## src/rtl/sdram_init_pkg.sv

```systemverilog
// Shared types and default timing for the SDRAM power-up initialisation sequencer.
package sdram_init_pkg;

  typedef enum logic [3:0] {
    StPwrup,
    StWaitPre,
    StPrecharge,
    StWaitRp,
    StRefresh,
    StWaitRfc,
    StLoadMr,
    StWaitMrd,
    StDone
  } state_e;

  // {cs_n, ras_n, cas_n, we_n}
  typedef logic [3:0] cmd_t;

  localparam cmd_t CmdInhibit     = 4'b1111;
  localparam cmd_t CmdNop         = 4'b0111;
  localparam cmd_t CmdPrecharge   = 4'b0010;
  localparam cmd_t CmdAutoRefresh = 4'b0001;
  localparam cmd_t CmdLoadModeReg = 4'b0000;

  localparam int unsigned DefTPwrup = 10000;
  localparam int unsigned DefTPre   = 3;
  localparam int unsigned DefTRp    = 8;
  localparam int unsigned DefTRfc   = 10;
  localparam int unsigned DefNRef   = 16;
  localparam int unsigned DefTMrd   = 18;

  // Sized by the power-up wait, widened if any other wait would not fit.
  function automatic int unsigned timer_width(int unsigned t_pwrup, int unsigned t_pre,
                                              int unsigned t_rp, int unsigned t_rfc,
                                              int unsigned t_mrd);
    int unsigned m;
    m = t_pwrup;
    if (t_pre > m) m = t_pre;
    if (t_rp > m) m = t_rp;
    if (t_rfc > m) m = t_rfc;
    if (t_mrd > m) m = t_mrd;
    return $clog2(m + 1);
  endfunction

endpackage

```

## src/rtl/sdram_init_timer.sv

```systemverilog
// Reloadable down-counter shared by all init-sequence waits; holds at zero.
module sdram_init_timer #(
  parameter int unsigned Width = 14
) (
  input  logic             clk_i,
  input  logic             load_i,
  input  logic [Width-1:0] load_val_i,
  output logic [Width-1:0] value_o,
  output logic             zero_o
);

  logic [Width-1:0] cnt_q, cnt_d;

  always_comb begin
    cnt_d = cnt_q;
    if (load_i) begin
      cnt_d = load_val_i;
    end else if (cnt_q != '0) begin
      cnt_d = cnt_q - 1'b1;
    end
  end

  always_ff @(posedge clk_i) begin
    cnt_q <= cnt_d;
  end

  assign value_o = cnt_q;
  assign zero_o  = (cnt_q == '0);

endmodule

```

## src/rtl/sdram_init_seq.sv

```systemverilog
// SDRAM power-up sequencer: NOP wait, PRECHARGE ALL, N_REF AUTO REFRESH, LOAD MODE REG, done.
module sdram_init_seq
  import sdram_init_pkg::*;
#(
  parameter int unsigned T_PWRUP = DefTPwrup,
  parameter int unsigned T_PRE   = DefTPre,
  parameter int unsigned T_RP    = DefTRp,
  parameter int unsigned T_RFC   = DefTRfc,
  parameter int unsigned N_REF   = DefNRef,
  parameter int unsigned T_MRD   = DefTMrd
) (
  input  logic        sys_clk,
  input  logic        reset,
  input  logic [12:0] cfg_mode_reg,
  output logic        sdr_cs_n,
  output logic        sdr_ras_n,
  output logic        sdr_cas_n,
  output logic        sdr_we_n,
  output logic [12:0] sdr_addr,
  output logic [1:0]  sdr_ba,
  output logic        sdr_init_done,
  output logic        init_busy
);

  localparam int unsigned CntW = timer_width(T_PWRUP, T_PRE, T_RP, T_RFC, T_MRD);

  state_e      state_q, state_d;
  logic [7:0]  ref_q, ref_d;
  cmd_t        cmd_q, cmd_d;
  logic [12:0] addr_q, addr_d;
  logic [1:0]  ba_q, ba_d;
  logic        done_q, done_d;
  logic        busy_q, busy_d;

  logic            tmr_load;
  logic [CntW-1:0] tmr_load_val;
  logic [CntW-1:0] tmr_value;
  logic            tmr_zero;

  sdram_init_timer #(
    .Width(CntW)
  ) u_timer (
    .clk_i     (sys_clk),
    .load_i    (tmr_load),
    .load_val_i(tmr_load_val),
    .value_o   (tmr_value),
    .zero_o    (tmr_zero)
  );

  // Outputs are decoded from the next state, so the registered command lands in the
  // same cycle the FSM enters that state. Wait loads are T-2 because entry and exit
  // edges each consume a cycle; WAIT_PRE starts on the last power-up NOP, hence T-1.
  always_comb begin
    state_d      = state_q;
    ref_d        = ref_q;
    tmr_load     = 1'b0;
    tmr_load_val = '0;
    cmd_d        = CmdNop;
    addr_d       = '0;
    ba_d         = '0;
    done_d       = 1'b0;
    busy_d       = 1'b1;

    unique case (state_q)
      StPwrup: begin
        if (tmr_zero) begin
          state_d      = StWaitPre;
          tmr_load     = 1'b1;
          tmr_load_val = CntW'(T_PRE - 1);
        end
      end
      StWaitPre: if (tmr_zero) state_d = StPrecharge;
      StPrecharge: begin
        state_d      = StWaitRp;
        tmr_load     = 1'b1;
        tmr_load_val = CntW'(T_RP - 2);
      end
      StWaitRp: if (tmr_zero) state_d = StRefresh;
      StRefresh: begin
        state_d      = StWaitRfc;
        tmr_load     = 1'b1;
        tmr_load_val = CntW'(T_RFC - 2);
      end
      StWaitRfc: begin
        if (tmr_zero) state_d = (ref_q < 8'(N_REF)) ? StRefresh : StLoadMr;
      end
      StLoadMr: begin
        state_d      = StWaitMrd;
        tmr_load     = 1'b1;
        tmr_load_val = CntW'(T_MRD - 2);
      end
      StWaitMrd: if (tmr_zero) state_d = StDone;
      StDone:    state_d = StDone;
      default:   state_d = StPwrup;
    endcase

    if (state_d == StRefresh) ref_d = ref_q + 8'd1;

    case (state_d)
      StPrecharge: begin
        cmd_d      = CmdPrecharge;
        addr_d[10] = 1'b1;
      end
      StRefresh: cmd_d = CmdAutoRefresh;
      StLoadMr: begin
        cmd_d  = CmdLoadModeReg;
        addr_d = cfg_mode_reg;
      end
      StDone: begin
        done_d = 1'b1;
        busy_d = 1'b0;
      end
      default: cmd_d = CmdNop;
    endcase

    if (reset) begin
      tmr_load     = 1'b1;
      tmr_load_val = CntW'(T_PWRUP - 1);
    end
  end

  always_ff @(posedge sys_clk) begin
    if (reset) begin
      state_q <= StPwrup;
      ref_q   <= '0;
      cmd_q   <= CmdInhibit;
      addr_q  <= '0;
      ba_q    <= '0;
      done_q  <= 1'b0;
      busy_q  <= 1'b1;
    end else begin
      state_q <= state_d;
      ref_q   <= ref_d;
      cmd_q   <= cmd_d;
      addr_q  <= addr_d;
      ba_q    <= ba_d;
      done_q  <= done_d;
      busy_q  <= busy_d;
    end
  end

  always_ff @(posedge sys_clk) begin
    if (!reset) assert (tmr_zero == (tmr_value == '0));
  end

  assign {sdr_cs_n, sdr_ras_n, sdr_cas_n, sdr_we_n} = cmd_q;
  assign sdr_addr      = addr_q;
  assign sdr_ba        = ba_q;
  assign sdr_init_done = done_q;
  assign init_busy     = busy_q;

endmodule

```

## config.mk

```make
export PLATFORM = ihp-sg13g2
export DESIGN_NAME = sdram_init_seq
export DESIGN_NICKNAME = d
export VERILOG_FILES = /design/src/rtl/sdram_init_pkg.sv /design/src/rtl/sdram_init_timer.sv /design/src/rtl/sdram_init_seq.sv
export SDC_FILE = /design/constraint.sdc
export NUM_CORES = 1
export LEC_CHECK = 0
export BUFFER_PORTS_ARGS = -buffer_cell sg13g2_buf_2
export CORE_UTILIZATION = 50
export DETAILED_ROUTE_END_ITERATION = 6
export PLACE_DENSITY = 0.77
export REMOVE_ABC_BUFFERS = 1
export SYNTH_ARGS = -nofsm -noshare
export SYNTH_HDL_FRONTEND = slang
export SYNTH_SLANG_ARGS = --single-unit
```

## constraint.sdc

```tcl
create_clock -name sys_clk -period 1.28 [get_ports sys_clk]
set_input_delay 0.192 -clock sys_clk [delete_from_list [all_inputs] [get_ports sys_clk]]
set_output_delay 0.192 -clock sys_clk [all_outputs]
set_load 0.05 [all_outputs]
```

==> impl_metrics.toml, run 1 <==
[route]
wl_per_cell_um = 19.0
dr_wl_metal4_um = 150
drtAntennaViolNets = 0
wl_metal3_um = 2400
firstDrtPassIters = 4
vias = 1594
dr.first_iter.drc_count = 90
metal2_length_um = 3240
viasPerCell = 5.23
routed_wirelength_um = 5790
drc = 0

[synth]
ys_ff_latch = 44
syn_area_sq_um = 3710
ys_types = 33
avgSynthCellArea_sq_um = 18.6
synth_seq_area_share_pct = 58.2
synthCells = 199
ys_warn_count = 1

[critical_path]
crit_family = "buffers and inverters"
cp_data_arrival_time_ps = 1310
path_cells = "nor4_2, buf_2, nand4_1, buf_1, nand2_1, buf_1, o21ai_1"
cp_max_fo = 5
startpoint_type = "flip-flop"
critPathMaxStageDelay_ps = 210
path_buf_inv = 3
end_kind = "flip-flop"
timing.critical_path.mode_cell = "buf_1"
worstSetupPathType = "flip-flop to flip-flop"
critPathSlowestCell = "dfrbpq_2"
crit_required_ps = 1380

[placement]
post-place-ws_ps = 7.72
io_buffers = 33
gp_congestion = 0.455
place_area_sq_um = 4410
dpl.hpwl_um = 4590

[timing]
drv_fanout = 0
slew_headroom_pct = 93.2
hold_viol = 0
drv_slew = 0
period_needed_ps = 1210
holdWs_ps = 111
final.period_utilization_pct = 94.2
fmax_mhz = 829
tightestPinTransition_ps = 170
fin_ws_ps = 74.3
finClkSkew_ps = 4.17
setup_viol = 0
rsz0062_at_grt = "true"

[floorplanning]
io_pins = 36
initial_utilization_pct = 52.1
floorplan.rows = 22
dieHeight_um = 121
tap_cells = 0
die_w_um = 121
dieArea_sq_um = 14700
coreArea_sq_um = 7110

[power]
power.density_nw_per_um2 = 530
comb_power_share_pct = 2.7
switching_power_uw = 340
leakage_nw = 177
seq_power_share_pct = 74.5
p_int_mw = 2.11
switching_share_pct = 13.9
ir_worst_vdd_mv = 4.93
clkPwrFrac_pct = 22.8

[global_route]
grt_overflow = 0
first_global_vias = 1607
antenna_found_initial = 0
grt_max_degree = 9
grt_usage_pct = 5.73
grt_pass1_wl_um = 9310

[clock_network]
clockBufferDepth = 2
htreeDepth = 3
root_buffer = "buf_4"
clkSinkCount = 44
cts_hold_buf = 0
clk_pin_slew_worst_paths_ps = 40
cts_made_buffers = 9
clock_latency_ps = 220
cts_tree = "built"

[final_layout]
fin_area_sq_um = 4620
diodes = 0
utilization_pct = 65.0
drive_gt1_share_pct = 18.7
nNetsFinal = 318
area_growth_pct = 24.6
layout_commonest_cell = "tiehi"
mostFrequentLayoutCells = "44 x tiehi, 42 x dfrbpq_1, 35 x buf_2"
n_fill_cell = 361

[run]
cap_violations = 0

[hold_path]
hp-class = "input pin to flip-flop"

[status]
outcome = "finished, final reports clean"
[sequential cells by signal (all words and copies together), names as in the netlist]
register / cells
cmd_q: 4
sdr_init_done: 1
sdr_addr: 13
state_q: 3
ref_q: 8
u_timer.value_o: 14
init_busy: 1
[power by group through the flow]
| stage | Sequential, mW | Combinational (mW) | Clock, mW |
|---|---|---|---|
| 2_1_floorplan | 1.84 | 0.0357 | 0 |
| 3_3_place_gp | 1.84 | 0.0638 | 0 |
| 3_5_place_dp | 1.84 | 0.0653 | 0 |
| 4_1_cts | 1.82 | 0.0657 | 0.582 |
| 5_1_grt | 1.82 | 0.0766 | 0.635 |
| 6_report | 1.82 | 0.0672 | 0.557 |
[worst paths after layout]
check,startpoint,slack (ps),endpoint,cells past startpoint
setup reg to reg,u_timer.value_o[0]$_DFFE_PP_,70,u_timer.value_o[8]$_DFFE_PP_,7
hold / removal,cfg_mode_reg[4],110,sdr_addr[4]$_SDFF_PP0_,2
hold reg to reg,u_timer.value_o[0]$_DFFE_PP_,330,u_timer.value_o[0]$_DFFE_PP_,1
setup / recovery,u_timer.value_o[0]$_DFFE_PP_,70,u_timer.value_o[8]$_DFFE_PP_,7
[stage by stage]
step	TNS [ps]	power [mW]	std cells
floorplan	-74.5	1.88	234
global placement	0	1.91	290
detailed placement	0	1.91	290
CTS	0	2.47	304
global route	-22.8	2.53	305
finish	0	2.45	305
[cells by family after synthesis]
group,synth area share (%)
AND/OR/NAND/NOR,24.2
other,0.392
AO/OA/AOI/OAI,8.23
flip-flops,58.2
buffers and inverters,3.23
XOR/XNOR,2.35
multiplexers,3.43
[layer usage]
layer	share of wire, %	global-route usage (%)
Metal2	56	15.3
Metal3	41	8.44
Metal4	2.6	0
Metal5	0	0
[layout make-up]
class	instances	area (sq um)	share of cell area (%)
inverter	7	38.1	0.825
sequential	44	2160	46.8
tie	46	334	7.23
clock buffer	9	131	2.83
multi-input combinational	137	1430	31.1
clock inverter	4	21.8	0.472
timing repair buffer	58	499	10.8
[cell usage after synthesis (all sizes together)]
cell	instances	area share [%]
dfrbpq	44	58
nor2	16	3.1
a21oi	14	3.6
and2	13	3.2
nand2	12	2.4
nand3	12	2.9
o21ai	11	2.7
buf	9	2.2
nor2b	9	2.2
inv	7	1.0
mux2	7	3.4
nor3	6	1.7
nor4	6	2.6
a21o	4	1.4
nand2b	4	0.98
nand3b	3	1.0
or2	3	0.78
xnor2	3	1.2
xor2	3	1.2
a22oi	2	0.59
and3	2	0.69
and4	2	0.78
nand4	2	0.59
or4	2	0.78
or3	1	0.34
tiehi	1	0.20
tielo	1	0.20
[timing repair]
action / in CTS / in global routing
setup buffers: 1 / 1
gates resized for setup: 0 / 8
setup endpoints to repair: 1 / 30
pin swaps: 1 / 6
No activity file was read; power rests on OpenSTA's default activity.
==> inputs of run 2 (changes only) <==
--- a/config.mk
+++ b/config.mk
@@ -6,9 +6,11 @@
 export NUM_CORES = 1
 export LEC_CHECK = 0
 export BUFFER_PORTS_ARGS = -buffer_cell sg13g2_buf_2
-export CORE_UTILIZATION = 50
+export CELL_PAD_IN_SITES_DETAIL_PLACEMENT = 0
+export CELL_PAD_IN_SITES_GLOBAL_PLACEMENT = 1
+export CORE_UTILIZATION = 41
 export DETAILED_ROUTE_END_ITERATION = 6
-export PLACE_DENSITY = 0.77
+export PLACE_DENSITY_LB_ADDON = 0.1
 export REMOVE_ABC_BUFFERS = 1
 export SYNTH_ARGS = -nofsm -noshare
 export SYNTH_HDL_FRONTEND = slang
==> constraint.sdc (replaced) <==
create_clock -name sys_clk -period 1 [get_ports sys_clk]
set_input_delay 0.15 -clock sys_clk [delete_from_list [all_inputs] [get_ports sys_clk]]
set_output_delay 0.15 -clock sys_clk [all_outputs]
set_load 0.05 [all_outputs]
==> run 2 against run 1 <==
  * Maximum frequency grew 2.4%
  * Critical path type unchanged
  * The flow now finishes with violations (setup timing)
  * Sequential power grew 28%
  * Clock skew grew 5.8 ps
  * Clock-buffer cell count is the same
  * Non-clock buffer count grew 46
  * Combinational power grew 42%
  * Routed wire length grew 9.1%
==> impl_metrics.toml, run 2 (synthesis gave the netlist of run 1 again) <==
[timing]
fin_ws_ps = -178
slew_headroom_pct = 92.9
drv_fanout = 0
rsz0062_at_grt = "true"
setup_viol = 41
finClkSkew_ps = 9.97
hold_viol = 0
drv_slew = 0
fmax_mhz = 849
tightestPinTransition_ps = 179
period_needed_ps = 1180
final.period_utilization_pct = 118

[route]
drtAntennaViolNets = 0
wl_per_cell_um = 18.0
drc = 0
firstDrtPassIters = 4
viasPerCell = 4.71
dr.first_iter.drc_count = 44
routed_wirelength_um = 6320
vias = 1653

[floorplanning]
dieArea_sq_um = 16900
initial_utilization_pct = 43.2
die_w_um = 130
tap_cells = 0
io_pins = 36
dieHeight_um = 130
coreArea_sq_um = 8580
floorplan.rows = 24

[final_layout]
drive_gt1_share_pct = 25.9
diodes = 0
layout_commonest_cell = "buf_1"
n_fill_cell = 488
seq_area_sq_um = 2160
nNetsFinal = 364
multi_input_area_sq_um = 1550
fin_area_sq_um = 5140
area_growth_pct = 38.8
mostFrequentLayoutCells = "55 x buf_1, 44 x tiehi, 43 x buf_2"
largest_register_ffs = 14
stdcell_count = 351

[placement]
io_buffers = 33
dpl.hpwl_um = 4790
post-place-ws_ps = -263
place_area_sq_um = 4720
gp_congestion = 0.490
place_inst = 328

[critical_path]
cp_max_fo = 4
startpoint_type = "flip-flop"
end_kind = "flip-flop"
crit_required_ps = 1120
cp_data_arrival_time_ps = 1300
worstSetupPathType = "flip-flop to flip-flop"
rrSetupSlack_ps = -180

[global_route]
antenna_found_initial = 0
grt_overflow = 0
grt_usage_pct = 5.21
first_global_vias = 1713
grt_max_degree = 9
grt_pass1_wl_um = 9990

[clock_network]
cts_tree = "built"
cts_hold_buf = 0
clk_pin_slew_worst_paths_ps = 50
clockBufferDepth = 2
clkSinkCount = 44
root_buffer = "buf_4"
cts_made_buffers = 9
clock_latency_ps = 230
htreeDepth = 3

[status]
outcome = "finished, violations left"
violations = "setup timing"

[power]
totalPowerFinal_mw = 3.15
leakage_nw = 237
power.density_nw_per_um2 = 613
ir_worst_vdd_mv = 5.58

[run]
cap_violations = 0

[hold_path]
hp-class = "input pin to flip-flop"
[run 2: cell count changes in the layout (fill, tap and decap cells not counted), sizes merged]
cell	delta
buf	+46
[run 2: cell type report]
type,count,share of cell area [%]
clock buffer,9,2.54
tie,46,6.49
clock inverter,4,0.423
sequential,44,42.0
inverter,7,0.741
multi-input combinational,137,30.1
timing repair buffer,104,17.7
[run 2: critical path, cell delays in order (launching register included)]
cell and delay, ps:
dfrbpq_1 190, nor4_2 200, buf_2 150, nand2b_1 90, buf_1 90, nor3_2 90
mux2_1 180, and3_1 90
[run 2: repair_timing]
action,in CTS,in global routing
setup buffers,9,3
gates resized for setup,26,12
endpoints found under the setup margin,41,42
pin swaps,26,9
[run 2: path summary, 6_finish.rpt]
path                                startpoint                               end  cells after the start
hold / removal                 cfg_mode_reg[6]            sdr_addr[6]$_SDFF_PP0_                      2
hold reg to reg          ref_q[3]$_SDFFE_PP0P_             ref_q[3]$_SDFFE_PP0P_                      2
setup reg to reg  u_timer.value_o[1]$_DFFE_PP_  u_timer.value_o[7]$_SDFFCE_PP0P_                      7
setup / recovery  u_timer.value_o[1]$_DFFE_PP_  u_timer.value_o[7]$_SDFFCE_PP0P_                      7
[run 2: routing by layer]
| layer | routed length [um] | vias to the layer above | global-route usage [%] |
|---|---|---|---|
| Metal3 | 2480 | 13 | 7.92 |
| Metal5 | 0 | - | 0 |
| Metal1 | - | 971 | - |
| Metal4 | 119 | 0 | 0.193 |
| Metal2 | 3710 | 669 | 13.5 |
[run 2: per-stage QoR]
step / utilization [%] / TNS [ps] / hold slack (ps)
final: 60.0 / -6060 / 67.0
after floorplan: - / -6250 / 182
after CTS: 59.3 / -5440 / 53.9
after global routing: 60.0 / -8970 / 41.4
after detailed placement: 55.0 / -6910 / 301
after global placement: 55.0 / -6600 / 300
[run 2: where the power goes]
| group | internal, mW | switching [mW] |
|---|---|---|
| Sequential | 2.32 | 0.00400 |
| Combinational | 0.0325 | 0.0630 |
| Clock | 0.343 | 0.388 |
==> inputs of run 3 (changes only) <==
--- a/config.mk
+++ b/config.mk
@@ -8,10 +8,11 @@
 export BUFFER_PORTS_ARGS = -buffer_cell sg13g2_buf_2
 export CELL_PAD_IN_SITES_DETAIL_PLACEMENT = 0
 export CELL_PAD_IN_SITES_GLOBAL_PLACEMENT = 1
-export CORE_UTILIZATION = 41
+export CORE_UTILIZATION = 40
 export DETAILED_ROUTE_END_ITERATION = 6
 export PLACE_DENSITY_LB_ADDON = 0.1
 export REMOVE_ABC_BUFFERS = 1
 export SYNTH_ARGS = -nofsm -noshare
 export SYNTH_HDL_FRONTEND = slang
+export SYNTH_HIERARCHICAL = 1
 export SYNTH_SLANG_ARGS = --single-unit
==> run 3 against run 2 <==
  * Critical path depth increased by 2
  * Flip-flop and latch count unchanged
  * Maximum frequency decreased by 20%
  * Largest power group unchanged
  * The flow still finishes with violations (setup timing)
  * Global-route usage increased by 0.14 points
  * Critical path type unchanged
  * Sequential share of layout area decreased by 0.71 points
  * Clock power decreased by 1%
  * Design area increased by 1.6%
  * Die area increased by 4.6%
  * Core utilization decreased by 3.2 points
==> impl_metrics.toml, run 3 <==
[clock_network]
root_buffer = "buf_4"
clk_pin_slew_worst_paths_ps = 50
cts_hold_buf = 0
htreeDepth = 3
cts_tree = "built"
cts_made_buffers = 9
clock_latency_ps = 230
clkSinkCount = 44
clockBufferDepth = 2

[final_layout]
largest_register_ffs = 14
area_growth_pct = 35.9
drive_gt1_share_pct = 21.6
stdcell_count = 371
utilization_pct = 56.7
nNetsFinal = 384
mostFrequentLayoutCells = "47 x buf_1, 44 x tiehi, 43 x dfrbpq_1, 43 x buf_2, 22 x nand2_1"
layout_commonest_cell = "buf_1"
diodes = 0

[route]
wl_per_cell_um = 17.6
routed_wirelength_um = 6550
dr_wl_metal4_um = 146
vias = 1757
dr.first_iter.drc_count = 50
viasPerCell = 4.74
metal2_length_um = 3790
firstDrtPassIters = 4
drtAntennaViolNets = 0
wl_metal3_um = 2610
drc = 0

[global_route]
antenna_found_initial = 0
grt_overflow = 0
first_global_vias = 1803
grt_pass1_wl_um = 10400
grt_usage_pct = 5.35
grt_max_degree = 9

[floorplanning]
io_pins = 36
tap_cells = 0
initial_utilization_pct = 41.8
coreArea_sq_um = 9210
floorplan.rows = 25
dieHeight_um = 133
dieArea_sq_um = 17700
die_w_um = 133

[synth]
avgSynthCellArea_sq_um = 17.2
synth_seq_area_share_pct = 56.1
ys_warn_count = 4
syn_area_sq_um = 3840
synth.top_cells.by_count = "44 x dfrbpq_1, 23 x nand2_1, 18 x o21ai_1"
synth_flop_cell = "dfrbpq_1"
ys_ff_latch = 44
synthCells = 223
ys_types = 30
ys_top_cells_by_area = "dfrbpq_1 56%, nand2_1 4.3%, o21ai_1 4.2%, nand3_1 3.8%, and2_1 3.5%"
synth.most_common_cell = "dfrbpq_1"
synth_top_cell_by_area = "dfrbpq_1"
synth_top_area_share_pct = 56.1

[timing]
fin_setup_tns_ps = -17880
period_needed_ps = 1460
drv_fanout = 0
drv_slew = 0
tightestPinTransition_ps = 251
fmax_mhz = 683
fin_ws_ps = -464
holdWs_ps = 73.5
hold_viol = 0
setup_viol = 43
rsz0062_at_grt = "true"
slew_headroom_pct = 90.0
finClkSkew_ps = 5.19
final.period_utilization_pct = 146

[status]
violations = "setup timing"
outcome = "finished, violations left"

[placement]
io_buffers = 33
gp_congestion = 0.446
post-place-ws_ps = -528
dpl.hpwl_um = 5050
place_inst = 350

[critical_path]
path_cells = "nor4_2, nand4_1, nor2_1, buf_2, nand3b_1, o21ai_1, buf_4, nand3_1, mux2_1"
cp_data_arrival_time_ps = 1570
cp_max_fo = 8
end_kind = "flip-flop"
critPathMaxStageDelay_ps = 190
critPathSlowestCell = "dfrbpq_2"
crit_required_ps = 1110
startpoint_type = "flip-flop"
worstSetupPathType = "flip-flop to flip-flop"
worstRegToRegCells = 9

[power]
ir_worst_vdd_mv = 6.53
power.density_nw_per_um2 = 658
leakage_nw = 269

[hold_path]
hp-class = "input pin to flip-flop"
hold_depth = 2

[run]
cap_violations = 0
[run 3: final timing paths]
check             slack, ps                      to                    startpoint
setup reg to reg       -460   ref_q[5]$_SDFFE_PP0P_  u_timer/value_o[1]$_DFFE_PP_
hold reg to reg         360   ref_q[3]$_SDFFE_PP0P_         ref_q[3]$_SDFFE_PP0P_
hold / removal           70  sdr_addr[0]$_SDFF_PP0_               cfg_mode_reg[0]
setup / recovery       -460   ref_q[5]$_SDFFE_PP0P_  u_timer/value_o[1]$_DFFE_PP_
[run 3: where the power goes]
part | internal (mW) | total (mW) | switching [mW]
Combinational | 0.120 | 0.266 | 0.146
Clock | 0.342 | 0.722 | 0.379
Sequential | 2.42 | 2.45 | 0.0240
[run 3: final cells by class]
| cell class | instances | area (sq um) |
|---|---|---|
| fill | 546 | 3980 |
| sequential | 44 | 2160 |
| multi-input combinational | 151 | 1540 |
| timing repair buffer | 100 | 931 |
| tie | 51 | 370 |
| clock buffer | 9 | 131 |
| inverter | 12 | 68.9 |
| clock inverter | 4 | 21.8 |
[run 3: per-layer routing]
metal | part of all wire (%) | vias up | global-route usage (%)
Metal2 | 58 | 711 | 14.1
Metal3 | 40 | 24 | 8.03
Metal1 | - | 1022 | -
Metal4 | 2.2 | 0 | 0
Metal5 | 0 | - | 0
[run 3: kinds of logic (layout without fill, tap and decap cells)]
family	Yosys count	in the layout	synth area share, %
simple gates	107	107	25.1
mux	3	3	1.42
other cells	3	51	0.566
flops	44	44	56.1
buf+inv	25	125	5.24
compound gates	33	33	8.59
xor+xnor	8	8	3.02
[run 3: worst max-delay path, delay by kind of cell, from the launching register on]
kind | cells | cell delay, ps
buf+inv | 2 | 250
flops | 1 | 190
compound gates | 1 | 100
mux | 1 | 160
simple gates | 5 | 630
[run 3: repair_timing]
action | in CTS | in global routing
gates resized for setup | 20 | 10
gates cloned | 0 | 0
endpoints found under the setup margin | 43 | 44
setup buffers | 8 | 1
pin swaps | 32 | 11
[run 3: stage by stage]
stage / power (mW) / area [sq um]
finish: 3.44 / 5220
floorplan: 2.61 / 4060
detailed placement: 2.72 / 4840
global placement: 2.71 / 4840
CTS: 3.47 / 5170
global route: 3.57 / 5220
